===== src/rtl/serial_add_pkg.sv =====
// Shared types and sizing helpers for the bit-serial adder.
// Optional signed-overflow output is enabled with SERIAL_ADD_OVF_EN.
package serial_add_pkg;

  localparam int DEFAULT_WIDTH = 8;

  typedef enum logic [1:0] {
    IDLE = 2'd0,
    RUN  = 2'd1,
    DONE = 2'd2
  } state_t;

  // Bit-counter width for a given operand width (WIDTH >= 2).
  function automatic int cnt_width(input int width);
    return (width < 2) ? 1 : $clog2(width);
  endfunction

  localparam int CNT_W = cnt_width(DEFAULT_WIDTH);

endpackage


===== src/rtl/full_adder.sv =====
// Single-bit full adder cell, reused once per bit by the serial adder.
module full_adder (
  input  logic a,
  input  logic b,
  input  logic cin,
  output logic s,
  output logic cout
);

  assign s    = a ^ b ^ cin;
  assign cout = (a & b) | (a & cin) | (b & cin);

endmodule


===== src/rtl/bit_serial_adder.sv =====
// LSB-first bit-serial adder: one full_adder cell, registered carry loop.
// Build with SERIAL_ADD_OVF_EN to add the out_ovf signed-overflow output.
module bit_serial_adder
  import serial_add_pkg::*;
#(
  parameter int WIDTH = DEFAULT_WIDTH
) (
  input  logic             clk,
  input  logic             rst_n,
  input  logic             in_valid,
  output logic             in_ready,
  input  logic [WIDTH-1:0] in_a,
  input  logic [WIDTH-1:0] in_b,
  input  logic             in_cin,
  output logic             out_valid,
  input  logic             out_ready,
  output logic [WIDTH-1:0] out_sum,
  output logic             out_cout,
`ifdef SERIAL_ADD_OVF_EN
  output logic             out_ovf,
`endif
  output state_t           dbg_state
);

  // Handshakes: a transfer happens on a rising edge where valid && ready are
  // both high; valid never waits on ready, and the producer holds its data
  // stable while valid is high and ready is low.

  localparam int                     CNT_BITS = cnt_width(WIDTH);
  localparam logic [CNT_BITS-1:0]    CNT_LAST = CNT_BITS'(WIDTH - 1);

  state_t              state, state_nxt;
  logic [CNT_BITS-1:0] cnt;
  logic                carry;
  logic [WIDTH-1:0]    a_sh, b_sh, res;
  logic                fa_s, fa_c;
`ifdef SERIAL_ADD_OVF_EN
  logic                c_msb_in;
`endif

  full_adder u_fa (
    .a    (a_sh[0]),
    .b    (b_sh[0]),
    .cin  (carry),
    .s    (fa_s),
    .cout (fa_c)
  );

  always_ff @(posedge clk) begin
    if (!rst_n) begin
      state    <= IDLE;
      cnt      <= '0;
      carry    <= 1'b0;
      a_sh     <= '0;
      b_sh     <= '0;
      res      <= '0;
`ifdef SERIAL_ADD_OVF_EN
      c_msb_in <= 1'b0;
`endif
    end else begin
      state <= state_nxt;
      case (state)
        IDLE: begin
          if (in_valid) begin
            a_sh  <= in_a;
            b_sh  <= in_b;
            carry <= in_cin;
            cnt   <= '0;
          end
        end
        RUN: begin
          // Sum bits enter at the MSB so the LSB lands at bit 0 after WIDTH shifts.
          res   <= {fa_s, res[WIDTH-1:1]};
          carry <= fa_c;
          a_sh  <= a_sh >> 1;
          b_sh  <= b_sh >> 1;
          cnt   <= cnt + 1'b1;
`ifdef SERIAL_ADD_OVF_EN
          if (cnt == CNT_LAST) c_msb_in <= carry;
`endif
        end
        default: ;
      endcase
    end
  end

  always_comb begin
    state_nxt = state;
    case (state)
      IDLE:    if (in_valid)       state_nxt = RUN;
      RUN:     if (cnt == CNT_LAST) state_nxt = DONE;
      DONE:    if (out_ready)      state_nxt = IDLE;
      default:                     state_nxt = IDLE;
    endcase
  end

  // Outputs are forced low while reset is asserted, even before the first edge.
  assign in_ready  = rst_n && (state == IDLE);
  assign out_valid = rst_n && (state == DONE);
  assign out_sum   = out_valid ? res : '0;
  assign out_cout  = out_valid & carry;
`ifdef SERIAL_ADD_OVF_EN
  assign out_ovf   = out_valid & (c_msb_in ^ carry);
`endif
  assign dbg_state = state;

endmodule


===== config.mk =====
export PLATFORM = asap7
export DESIGN_NAME = bit_serial_adder
export DESIGN_NICKNAME = d
export VERILOG_FILES = /design/src/rtl/serial_add_pkg.sv /design/src/rtl/full_adder.sv /design/src/rtl/bit_serial_adder.sv
export SDC_FILE = /design/constraint.sdc
export NUM_CORES = 1
export LEC_CHECK = 0
export ABC_CLOCK_PERIOD_IN_PS = 200
export BUFFER_PORTS_ARGS = -buffer_cell BUFx2_ASAP7_75t_R
export CORE_MARGIN = 0.5
export CORE_UTILIZATION = 35
export CORNER = BC
export CTS_CLUSTER_DIAMETER = 50
export DETAILED_ROUTE_END_ITERATION = 12
export PLACE_DENSITY_LB_ADDON = 0.08
export SLEW_MARGIN = 30
export SYNTH_ARGS = -nofsm -noshare
export SYNTH_HDL_FRONTEND = slang
export SYNTH_HIERARCHICAL = 1
export SYNTH_MINIMUM_KEEP_SIZE = 0
export SYNTH_SLANG_ARGS = --single-unit

===== constraint.sdc =====
# times in ps, capacitances in fF
create_clock -name clk -period 200 [get_ports clk]
set_input_delay 20 -clock clk [delete_from_list [all_inputs] [get_ports clk]]
set_output_delay 20 -clock clk [all_outputs]
set_load 3 [all_outputs]

==> results of run 1 <==
-- state kept, by name, indices dropped and copies added (netlist names) --
name	cells
dbg_state	2
cnt	3
b_sh	8
a_sh	8
res	8
carry	1
-- path summary, 6_finish.rpt --
check	end	from	slack, ps
worst max-delay path	out_sum[0]	dbg_state[1]	9
worst max register to register	a_sh[3]	dbg_state[0]	32
worst min register to register	a_sh[5]	a_sh[5]	42
worst min-delay path	b_sh[1]	in_b[1]	1
-- critical path, delay by kind of cell, from the launching register on --
kind,cells,cell delay [ps]
AND/OR/NAND/NOR,2,25
buffers and inverters,3,48
flip-flops,1,58
-- power by group through the flow --
stage / logic [uW] / registers [uW] / clock network [uW]
2_1_floorplan: 88.1 / 265 / 0
3_3_place_gp: 99.3 / 266 / 0
3_5_place_dp: 100 / 266 / 0
4_1_cts: 103 / 258 / 183
5_1_grt: 108 / 259 / 188
6_report: 102 / 257 / 179
-- placed cells by master (no fill, tap or decap), types with 5 or more instances in the layout --
master | netlist | layout
OA211x2 | 11 | 11
AO21x1 | 11 | 11
NAND2x1 | 18 | 18
AND3x1 | 13 | 13
BUFx2 | 9 | 43
OA21x2 | 15 | 15
INVx1 | 16 | 16
BUFx3 | 2 | 5
DFFHQNx1 | 30 | 30
AOI221x1 | 12 | 12
-- layer usage --
layer | GRT usage [%] | up-vias | wire length [um]
M7 | 0 | - | 0
M6 | 0 | 0 | 0
M5 | 2.58 | 0 | 16
M4 | 2.47 | 28 | 27
M3 | 13.6 | 89 | 194
M2 | 16.4 | 892 | 179
M1 | - | 646 | -
-- per-stage QoR --
step | total power (uW) | worst slack [ps] | area, sq um
detailed placement | 366 | 32.1 | 25.5
CTS | 543 | 8.38 | 26.7
global placement | 365 | 35.4 | 25.5
floorplan | 353 | 53.4 | 22.4
finish | 539 | 9.02 | 26.7
global route | 555 | 1.24 | 26.7
-- cells by family after synthesis --
family / count (synthesis) / synth area share, %
buffers and inverters: 35 / 11.2
xor gates and xnor gates: 1 / 0.717
AOI/OAI and AO/OA: 57 / 32.2
and+or+nand+nor: 40 / 15.8
adders and majority gates: 1 / 0.912
DFF: 30 / 39.1
-- what timing repair did --
item                      in CTS  in global routing
hold endpoints to repair       5                  0
hold buffers                   5                  0
gates resized for setup        0                  0
setup buffers                  0                  0
-- area by class of cell --
type                    count  area share (%)
repair buffers             44            12.5
clock buffers               7            3.11
inverters                  20            3.66
well taps                  58            6.33
flip-flops and latches     30            32.7
multi-input cells          99            41.6
==> flow_summary.json, run 1 <==
{
  "hpwl_um": 292,
  "drv_cap": 0,
  "dp.cells": 246,
  "ys_ff_latch": 30,
  "synth_ff_type": "DFFHQNx1",
  "n_fill_cell": 343,
  "fmax_mhz": 5240,
  "area_growth_pct": 19.4,
  "dr.pass1.iters": 4,
  "grt.total_usage_pct": 7.16,
  "critPathCaptureType": "output pin",
  "switching_share_pct": 26.3,
  "instances_no_fill": 258,
  "grt_max_degree": 29,
  "fin_setup_tns_ps": 0,
  "start_util_pct": 36.0,
  "clkSlewWorstSetupHoldPaths_ps": 23,
  "holdPathStages": 3,
  "clk_latency_ps": 38,
  "async_reset_ff_share_pct": 0,
  "power_frac_comb_pct": 19.0,
  "p_leak_uw": 0.0146,
  "drc": 0,
  "p_per_area_mw_per_mm2": 20200,
  "slew_viol_final": 0,
  "pin_count": 34,
  "crit_required_ps": 180,
  "min_period_ps": 191,
  "postRouteAntennaNets": 0,
  "cts_max_level": 2,
  "numCtsBuffers": 5,
  "min_period_over_period_pct": 95.5,
  "report.final.setup_viol": 0,
  "reg2regPathDepth": 5,
  "drt-total-wl_um": 418,
  "p_int_uw": 397,
  "netlist_instances": 164,
  "seqPwrFrac_pct": 47.8,
  "die_h_um": 9.00,
  "seqCellArea_sq_um": 8.75,
  "whs_ps": 1.32,
  "fin_skew_ps": 4.19,
  "tightest_slew_ps": 101,
  "dieArea_sq_um": 80.9,
  "place.gp.congestion": 0.493,
  "final_hold_viol_count": 0,
  "yosysUniqueCellTypes": 26,
  "synth_most_common_cell": "DFFHQNx1",
  "rsz0062_at_grt": "false",
  "wire_per_inst_um": 1.62,
  "die_w_um": 9.00,
  "slowest_stage": "DFFHQNx1",
  "cpPeakStageDelay_ps": 58,
  "multiInputGateArea_sq_um": 11.1,
  "yosysTopAreaCellShare_pct": 39.1,
  "ctsLongestPathBuffers": 2,
  "detail_route.vias_per_cell": 6.41,
  "cp_data_arrival_time_ps": 171,
  "grt_pass1_vias": 1658,
  "netlist_area_sq_um": 22.4,
  "crit_type": "reg2out",
  "critPathMaxFanout": 12,
  "grt_pass1_wl_um": 709,
  "synth_nets": 186,
  "port_buffers": 33,
  "pwr-share-clk_pct": 33.2,
  "drt_iter0_drc": 28,
  "cts_sinks": 30,
  "overflow": 0,
  "fin_nets": 222,
  "critPathLaunchType": "flop",
  "yosysTopAreaCell": "DFFHQNx1",
  "min_path_type": "in2reg",
  "fin_util_pct": 43.0,
  "seq_area_frac_synth_pct": 39.1,
  "clockRootBuffer": "BUFx2",
  "max-vdd-ir-drop_v": 0.00440,
  "p_sw_uw": 142,
  "outcome": "completed",
  "rows": 29,
  "relSlewSlack_pct": 68.5,
  "drive_above_1_share_pct": 42.5,
  "crit_chain": "INVx2 > BUFx3 > NAND2x1 > NOR2x1 > BUFx2",
  "synth_common_cells": "30 x DFFHQNx1, 18 x NAND2x1, 16 x INVx1",
  "fp.coreArea_sq_um": 62.2,
  "vias": 1655,
  "num_antenna_cells": 0,
  "avgSynthCellArea_sq_um": 0.136,
  "yosys-top-cells-area": "DFFHQNx1 39%, AOI221x1 11%, NAND2x1 7.0%",
  "cts_tree": "built",
  "yosys_warnings": 33
}
Note: power is estimated with default switching activity, not from simulation.
==> run 2, diff against run 1 <==
--- a/config.mk
+++ b/config.mk
@@ -7,6 +7,8 @@
 export LEC_CHECK = 0
 export ABC_CLOCK_PERIOD_IN_PS = 200
 export BUFFER_PORTS_ARGS = -buffer_cell BUFx2_ASAP7_75t_R
+export CELL_PAD_IN_SITES_DETAIL_PLACEMENT = 1
+export CELL_PAD_IN_SITES_GLOBAL_PLACEMENT = 1
 export CORE_MARGIN = 0.5
 export CORE_UTILIZATION = 35
 export CORNER = BC
==> flow_summary.json, run 2 (synthesized netlist as in run 1, its figures left out) <==
{
  "final_hold_viol_count": 0,
  "start_util_pct": 36.0,
  "min_period_over_period_pct": 94.6,
  "min_period_ps": 189,
  "cpPeakStageDelay_ps": 44,
  "detail_route.vias_per_cell": 6.09,
  "fin_ws_ps": 10.8,
  "top_regs": "a_sh x8, b_sh x8, res x8",
  "place.gp.congestion": 0.495,
  "whs_ps": 0.919,
  "outcome": "completed",
  "critPathCaptureType": "output pin",
  "cpMostUsedCell": "BUFx3",
  "tightest_slew_ps": 97.1,
  "dr.pass1.iters": 2,
  "layout_commonest_cell": "BUFx2",
  "numCtsBuffers": 5,
  "area_growth_pct": 19.7,
  "num_antenna_cells": 0,
  "p_leak_uw": 0.0150,
  "critPathMaxFanout": 12,
  "port_buffers": 33,
  "fin_skew_ps": 2.31,
  "cts_sinks": 30,
  "critPathLaunchType": "flop",
  "dp_slack_ps": 27.2,
  "drc": 0,
  "grt_max_degree": 22,
  "final_cell_mix": "42 x BUFx2, 30 x DFFHQNx1, 18 x NAND2x1",
  "die_h_um": 9.00,
  "vias": 1589,
  "worst_path_dominant_cell_family": "buffers and inverters",
  "rsz0062_at_grt": "false",
  "clk_latency_ps": 36,
  "path_depth": 6,
  "crit_type": "reg2out",
  "drv_cap": 0,
  "dieArea_sq_um": 80.9,
  "n_fill_cell": 425,
  "grt.total_usage_pct": 7.04,
  "hpwl_um": 298,
  "clockRootBuffer": "BUFx2",
  "overflow": 0,
  "cts_max_level": 2,
  "holdPathStages": 3,
  "fin_nets": 226,
  "p_per_area_mw_per_mm2": 17900,
  "cts_tree": "built",
  "pin_count": 34,
  "drive_above_1_share_pct": 43.3,
  "slew_viol_final": 0,
  "die_w_um": 9.00,
  "fp.coreArea_sq_um": 62.2,
  "max-vdd-ir-drop_v": 0.00283,
  "clkSlewWorstSetupHoldPaths_ps": 21,
  "postCtsResizedCells": 0,
  "crit_required_ps": 180,
  "grt_pass1_vias": 1575,
  "fin_setup_tns_ps": 0,
  "ctsLongestPathBuffers": 2,
  "drt-total-wl_um": 426,
  "slowest_stage": "DFFHQNx1",
  "cp_data_arrival_time_ps": 169,
  "relSlewSlack_pct": 69.7,
  "drt_iter0_drc": 33,
  "grt_pass1_wl_um": 691,
  "path_buf_inv": 4,
  "min_path_type": "in2reg",
  "fmax_mhz": 5280,
  "rows": 29,
  "postRouteAntennaNets": 0,
  "wire_per_inst_um": 1.63,
  "crit_chain": "BUFx3 > INVx2 > BUFx3 > NAND2x1 > NOR2x1 > BUFx2",
  "report.final.setup_viol": 0,
  "reg2regPathDepth": 6
}
==> run 2: cell count changes in the layout (fill, tap and decap cells not counted), sizes merged <==
| cell | previous run | this run |
|---|---|---|
| BUF | 51 | 54 |
==> run 2: metal layers <==
layer,wire (um),track usage [%]
M2,193,17.0
M3,190,12.3
M4,23,2.57
M5,19,2.80
M6,0,0
M7,0,0
==> run 2: report_power, final <==
group / switching (uW) / internal, uW / leakage, uW / total, uW
registers: 11.6 / 246 / 0.00484 / 258
logic: 52.5 / 51.3 / 0.00987 / 104
clock network: 73.2 / 45.8 / 0.000304 / 119
total: 137 / 343 / 0.0150 / 481
==> run 2: tightest hold or removal path: stages <==
cell and delay, ps:
BUFx2 11, NAND2x1 8, AOI221x1 11
==> run 2: final cells by class <==
class                   count  area (sq um)  area share (%)
multi-input cells          99          11.1            41.5
flip-flops and latches     30          8.75            32.6
well taps                  58          1.69            6.31
repair buffers             48          3.78            14.1
clock buffers               6         0.481            1.80
inverters                  20         0.977            3.65
==> run 2: timing repair <==
item,CTS,global route
endpoints found under the setup margin,0,2
endpoints found under the hold margin,1,3
setup buffers,0,3
hold buffers,1,3
==> run 2: final timing paths <==
kind,start,endpoint,slack [ps]
setup / recovery,dbg_state[1],out_sum[0],11
hold / removal,in_a[2],a_sh[2],0.9
setup reg to reg,dbg_state[0],b_sh[3],24
hold reg to reg,a_sh[4],a_sh[4],42
==> run 2: through the flow <==
step / area [sq um] / total power, uW / util, % / cells
floorplan: 22.4 / 353 / - / 164
global placement: 25.8 / 368 / 41.4 / 248
detailed placement: 25.8 / 369 / 41.4 / 248
CTS: 26.3 / 483 / 42.3 / 255
global route: 26.8 / 496 / 43.1 / 261
finish: 26.8 / 481 / 43.1 / 261
==> run 3, diff against run 2 <==
--- a/config.mk
+++ b/config.mk
@@ -14,10 +14,9 @@
 export CORNER = BC
 export CTS_CLUSTER_DIAMETER = 50
 export DETAILED_ROUTE_END_ITERATION = 12
+export GPL_ROUTABILITY_DRIVEN = 0
 export PLACE_DENSITY_LB_ADDON = 0.08
 export SLEW_MARGIN = 30
 export SYNTH_ARGS = -nofsm -noshare
 export SYNTH_HDL_FRONTEND = slang
-export SYNTH_HIERARCHICAL = 1
-export SYNTH_MINIMUM_KEEP_SIZE = 0
 export SYNTH_SLANG_ARGS = --single-unit
==> flow_summary.json, run 3 <==
{
  "outcome": "completed",
  "path_buf_inv": 2,
  "p_per_area_mw_per_mm2": 18100,
  "rows": 29,
  "dieArea_sq_um": 79.9,
  "grt_max_degree": 26,
  "synth_nets": 184,
  "hpwl_um": 307,
  "critPathMaxFanout": 18,
  "critPathCaptureType": "output pin",
  "clkSlewWorstSetupHoldPaths_ps": 21,
  "crit_type": "reg2out",
  "ys_ff_latch": 30,
  "synth_most_common_cell": "DFFHQNx1",
  "die_w_um": 8.94,
  "total_power_uw": 479,
  "min_period_ps": 191,
  "p_sw_uw": 139,
  "drt-total-wl_um": 441,
  "cp_data_arrival_time_ps": 171,
  "crit_chain": "INVx4 > OR3x2 > NOR2x1 > BUFx2",
  "grt.total_usage_pct": 7.42,
  "synth_ff_type": "DFFHQNx1",
  "yosys_warnings": 1,
  "crit_required_ps": 180,
  "power_frac_comb_pct": 20.2,
  "grt_pass1_vias": 1612,
  "p_leak_uw": 0.0140,
  "worst_path_dominant_cell_family": "flip-flops",
  "cts_tree": "built",
  "pin_count": 34,
  "area_growth_pct": 19.8,
  "fin_setup_tns_ps": 0,
  "fp.coreArea_sq_um": 61.7,
  "final_hold_viol_count": 0,
  "netlist_area_sq_um": 22.0,
  "fin_skew_ps": 2.84,
  "fin_nets": 222,
  "cpPeakStageDelay_ps": 50,
  "top_regs": "a_sh x8, b_sh x8, res x8",
  "clockRootBuffer": "BUFx2",
  "netlist_instances": 162,
  "port_buffers": 33,
  "seq_area_frac_synth_pct": 39.7,
  "avgSynthCellArea_sq_um": 0.136,
  "multiInputGateArea_sq_um": 11.3,
  "ctsLongestPathBuffers": 2,
  "cts_sinks": 30,
  "slew_viol_final": 0,
  "postRouteAntennaNets": 0,
  "yosysTopAreaCellShare_pct": 39.7,
  "grt_pass1_wl_um": 730,
  "numCtsBuffers": 5,
  "relSlewSlack_pct": 81.3,
  "detail_route.vias_per_cell": 6.22,
  "min_period_over_period_pct": 95.4,
  "synth_common_cells": "30 x DFFHQNx1, 20 x OA21x2, 17 x INVx1",
  "drt_iter0_drc": 32,
  "yosysUniqueCellTypes": 19,
  "async_reset_ff_share_pct": 0,
  "final_cell_mix": "42 x BUFx2, 28 x DFFHQNx1, 20 x OA21x2",
  "slowest_stage": "DFFHQNx2",
  "max-vdd-ir-drop_v": 0.00264,
  "drc": 0,
  "wire_per_inst_um": 1.71,
  "switching_share_pct": 29.0,
  "drv_cap": 0,
  "cts_max_level": 2,
  "yosys-top-cells-area": "DFFHQNx1 40%, AOI221x1 12%, OA21x2 9.3%",
  "p_int_uw": 340,
  "dr.pass1.iters": 2,
  "critPathLaunchType": "flop",
  "overflow": 0,
  "layout_commonest_cell": "BUFx2",
  "die_h_um": 8.94,
  "drive_above_1_share_pct": 43.0,
  "vias": 1606,
  "seqPwrFrac_pct": 54.3,
  "report.final.setup_viol": 0,
  "yosysTopAreaCell": "DFFHQNx1",
  "whs_ps": 0.771,
  "n_fill_cell": 395,
  "start_util_pct": 35.7,
  "seqCellArea_sq_um": 8.78,
  "num_antenna_cells": 0,
  "min_path_type": "in2reg",
  "pwr-share-clk_pct": 25.5,
  "tightest_slew_ps": 59.9,
  "rsz0062_at_grt": "false",
  "fmax_mhz": 5240,
  "clk_latency_ps": 36
}
[run 3: cell count changes after synthesis, moves of 3 or more]
cell    change
OR3x1       +3
AND2x2      -3
INVx3       -3
NOR2x1     +14
AND3x1      -8
OA21x2      +5
[run 3: layer usage]
layer | vias to the layer above | track usage (%) | wire length [um]
M5 | 0 | 2.58 | 15
M6 | 0 | 0 | 0
M3 | 65 | 14.0 | 202
M7 | - | 0 | 0
M4 | 24 | 2.89 | 29
M2 | 879 | 16.8 | 193
M1 | 638 | - | -
[run 3: worst min-delay path, cell delays in order]
cell and delay [ps]:
BUFx2 11, NAND2x1 8, AOI221x1 11
[run 3: worst paths after layout]
check	start	end	slack, ps	cells past startpoint
max	dbg_state[0]	out_sum[0]	9	4
min	in_b[1]	b_sh[1]	0.8	3
max reg2reg	dbg_state[0]	b_sh[6]	23	5
min reg2reg	a_sh[5]	a_sh[5]	42	1
[run 3: logic make-up after synthesis]
family,count (synthesis),synth area share [%]
AOI/OAI and AO/OA,57,32.8
and+or+nand+nor,43,17.2
buffers and inverters,31,9.39
DFF,30,39.7
adders and majority gates,1,0.926
[run 3: through the flow]
stage	instances	instance area [sq um]	util, %	worst slack (ps)
after detailed placement	247	25.5	41.3	18.4
after global routing	258	26.4	42.8	3.77
final	258	26.4	42.8	9.15
after CTS	256	26.2	42.5	3.11
after global placement	247	25.5	41.3	21.4
after floorplan	162	22.0	-	49.4
[run 3: timing repair]
item	CTS	global route
setup buffers	0	1
gates cloned	1	0
endpoints found under the hold margin	1	1
setup endpoints to repair	10	6
hold buffers	1	1
pin swaps	1	0
gates resized for setup	2	2
[run 3: area by class of cell]
| cell class | instances | area share [%] |
|---|---|---|
| clock buffers | 7 | 1.93 |
| inverters | 18 | 3.15 |
| multi-input cells | 102 | 43.0 |
| flip-flops and latches | 30 | 33.2 |
| well taps | 58 | 6.41 |
| repair buffers | 43 | 12.3 |
[run 3: power by group through the flow]
stage	logic (uW)	clock network [uW]	registers, uW
after floorplan	79.5	0	267
after global placement	93.3	0	268
after detailed placement	94.7	0	269
after CTS	95.8	124	260
after global routing	101	130	261
final	96.6	122	260
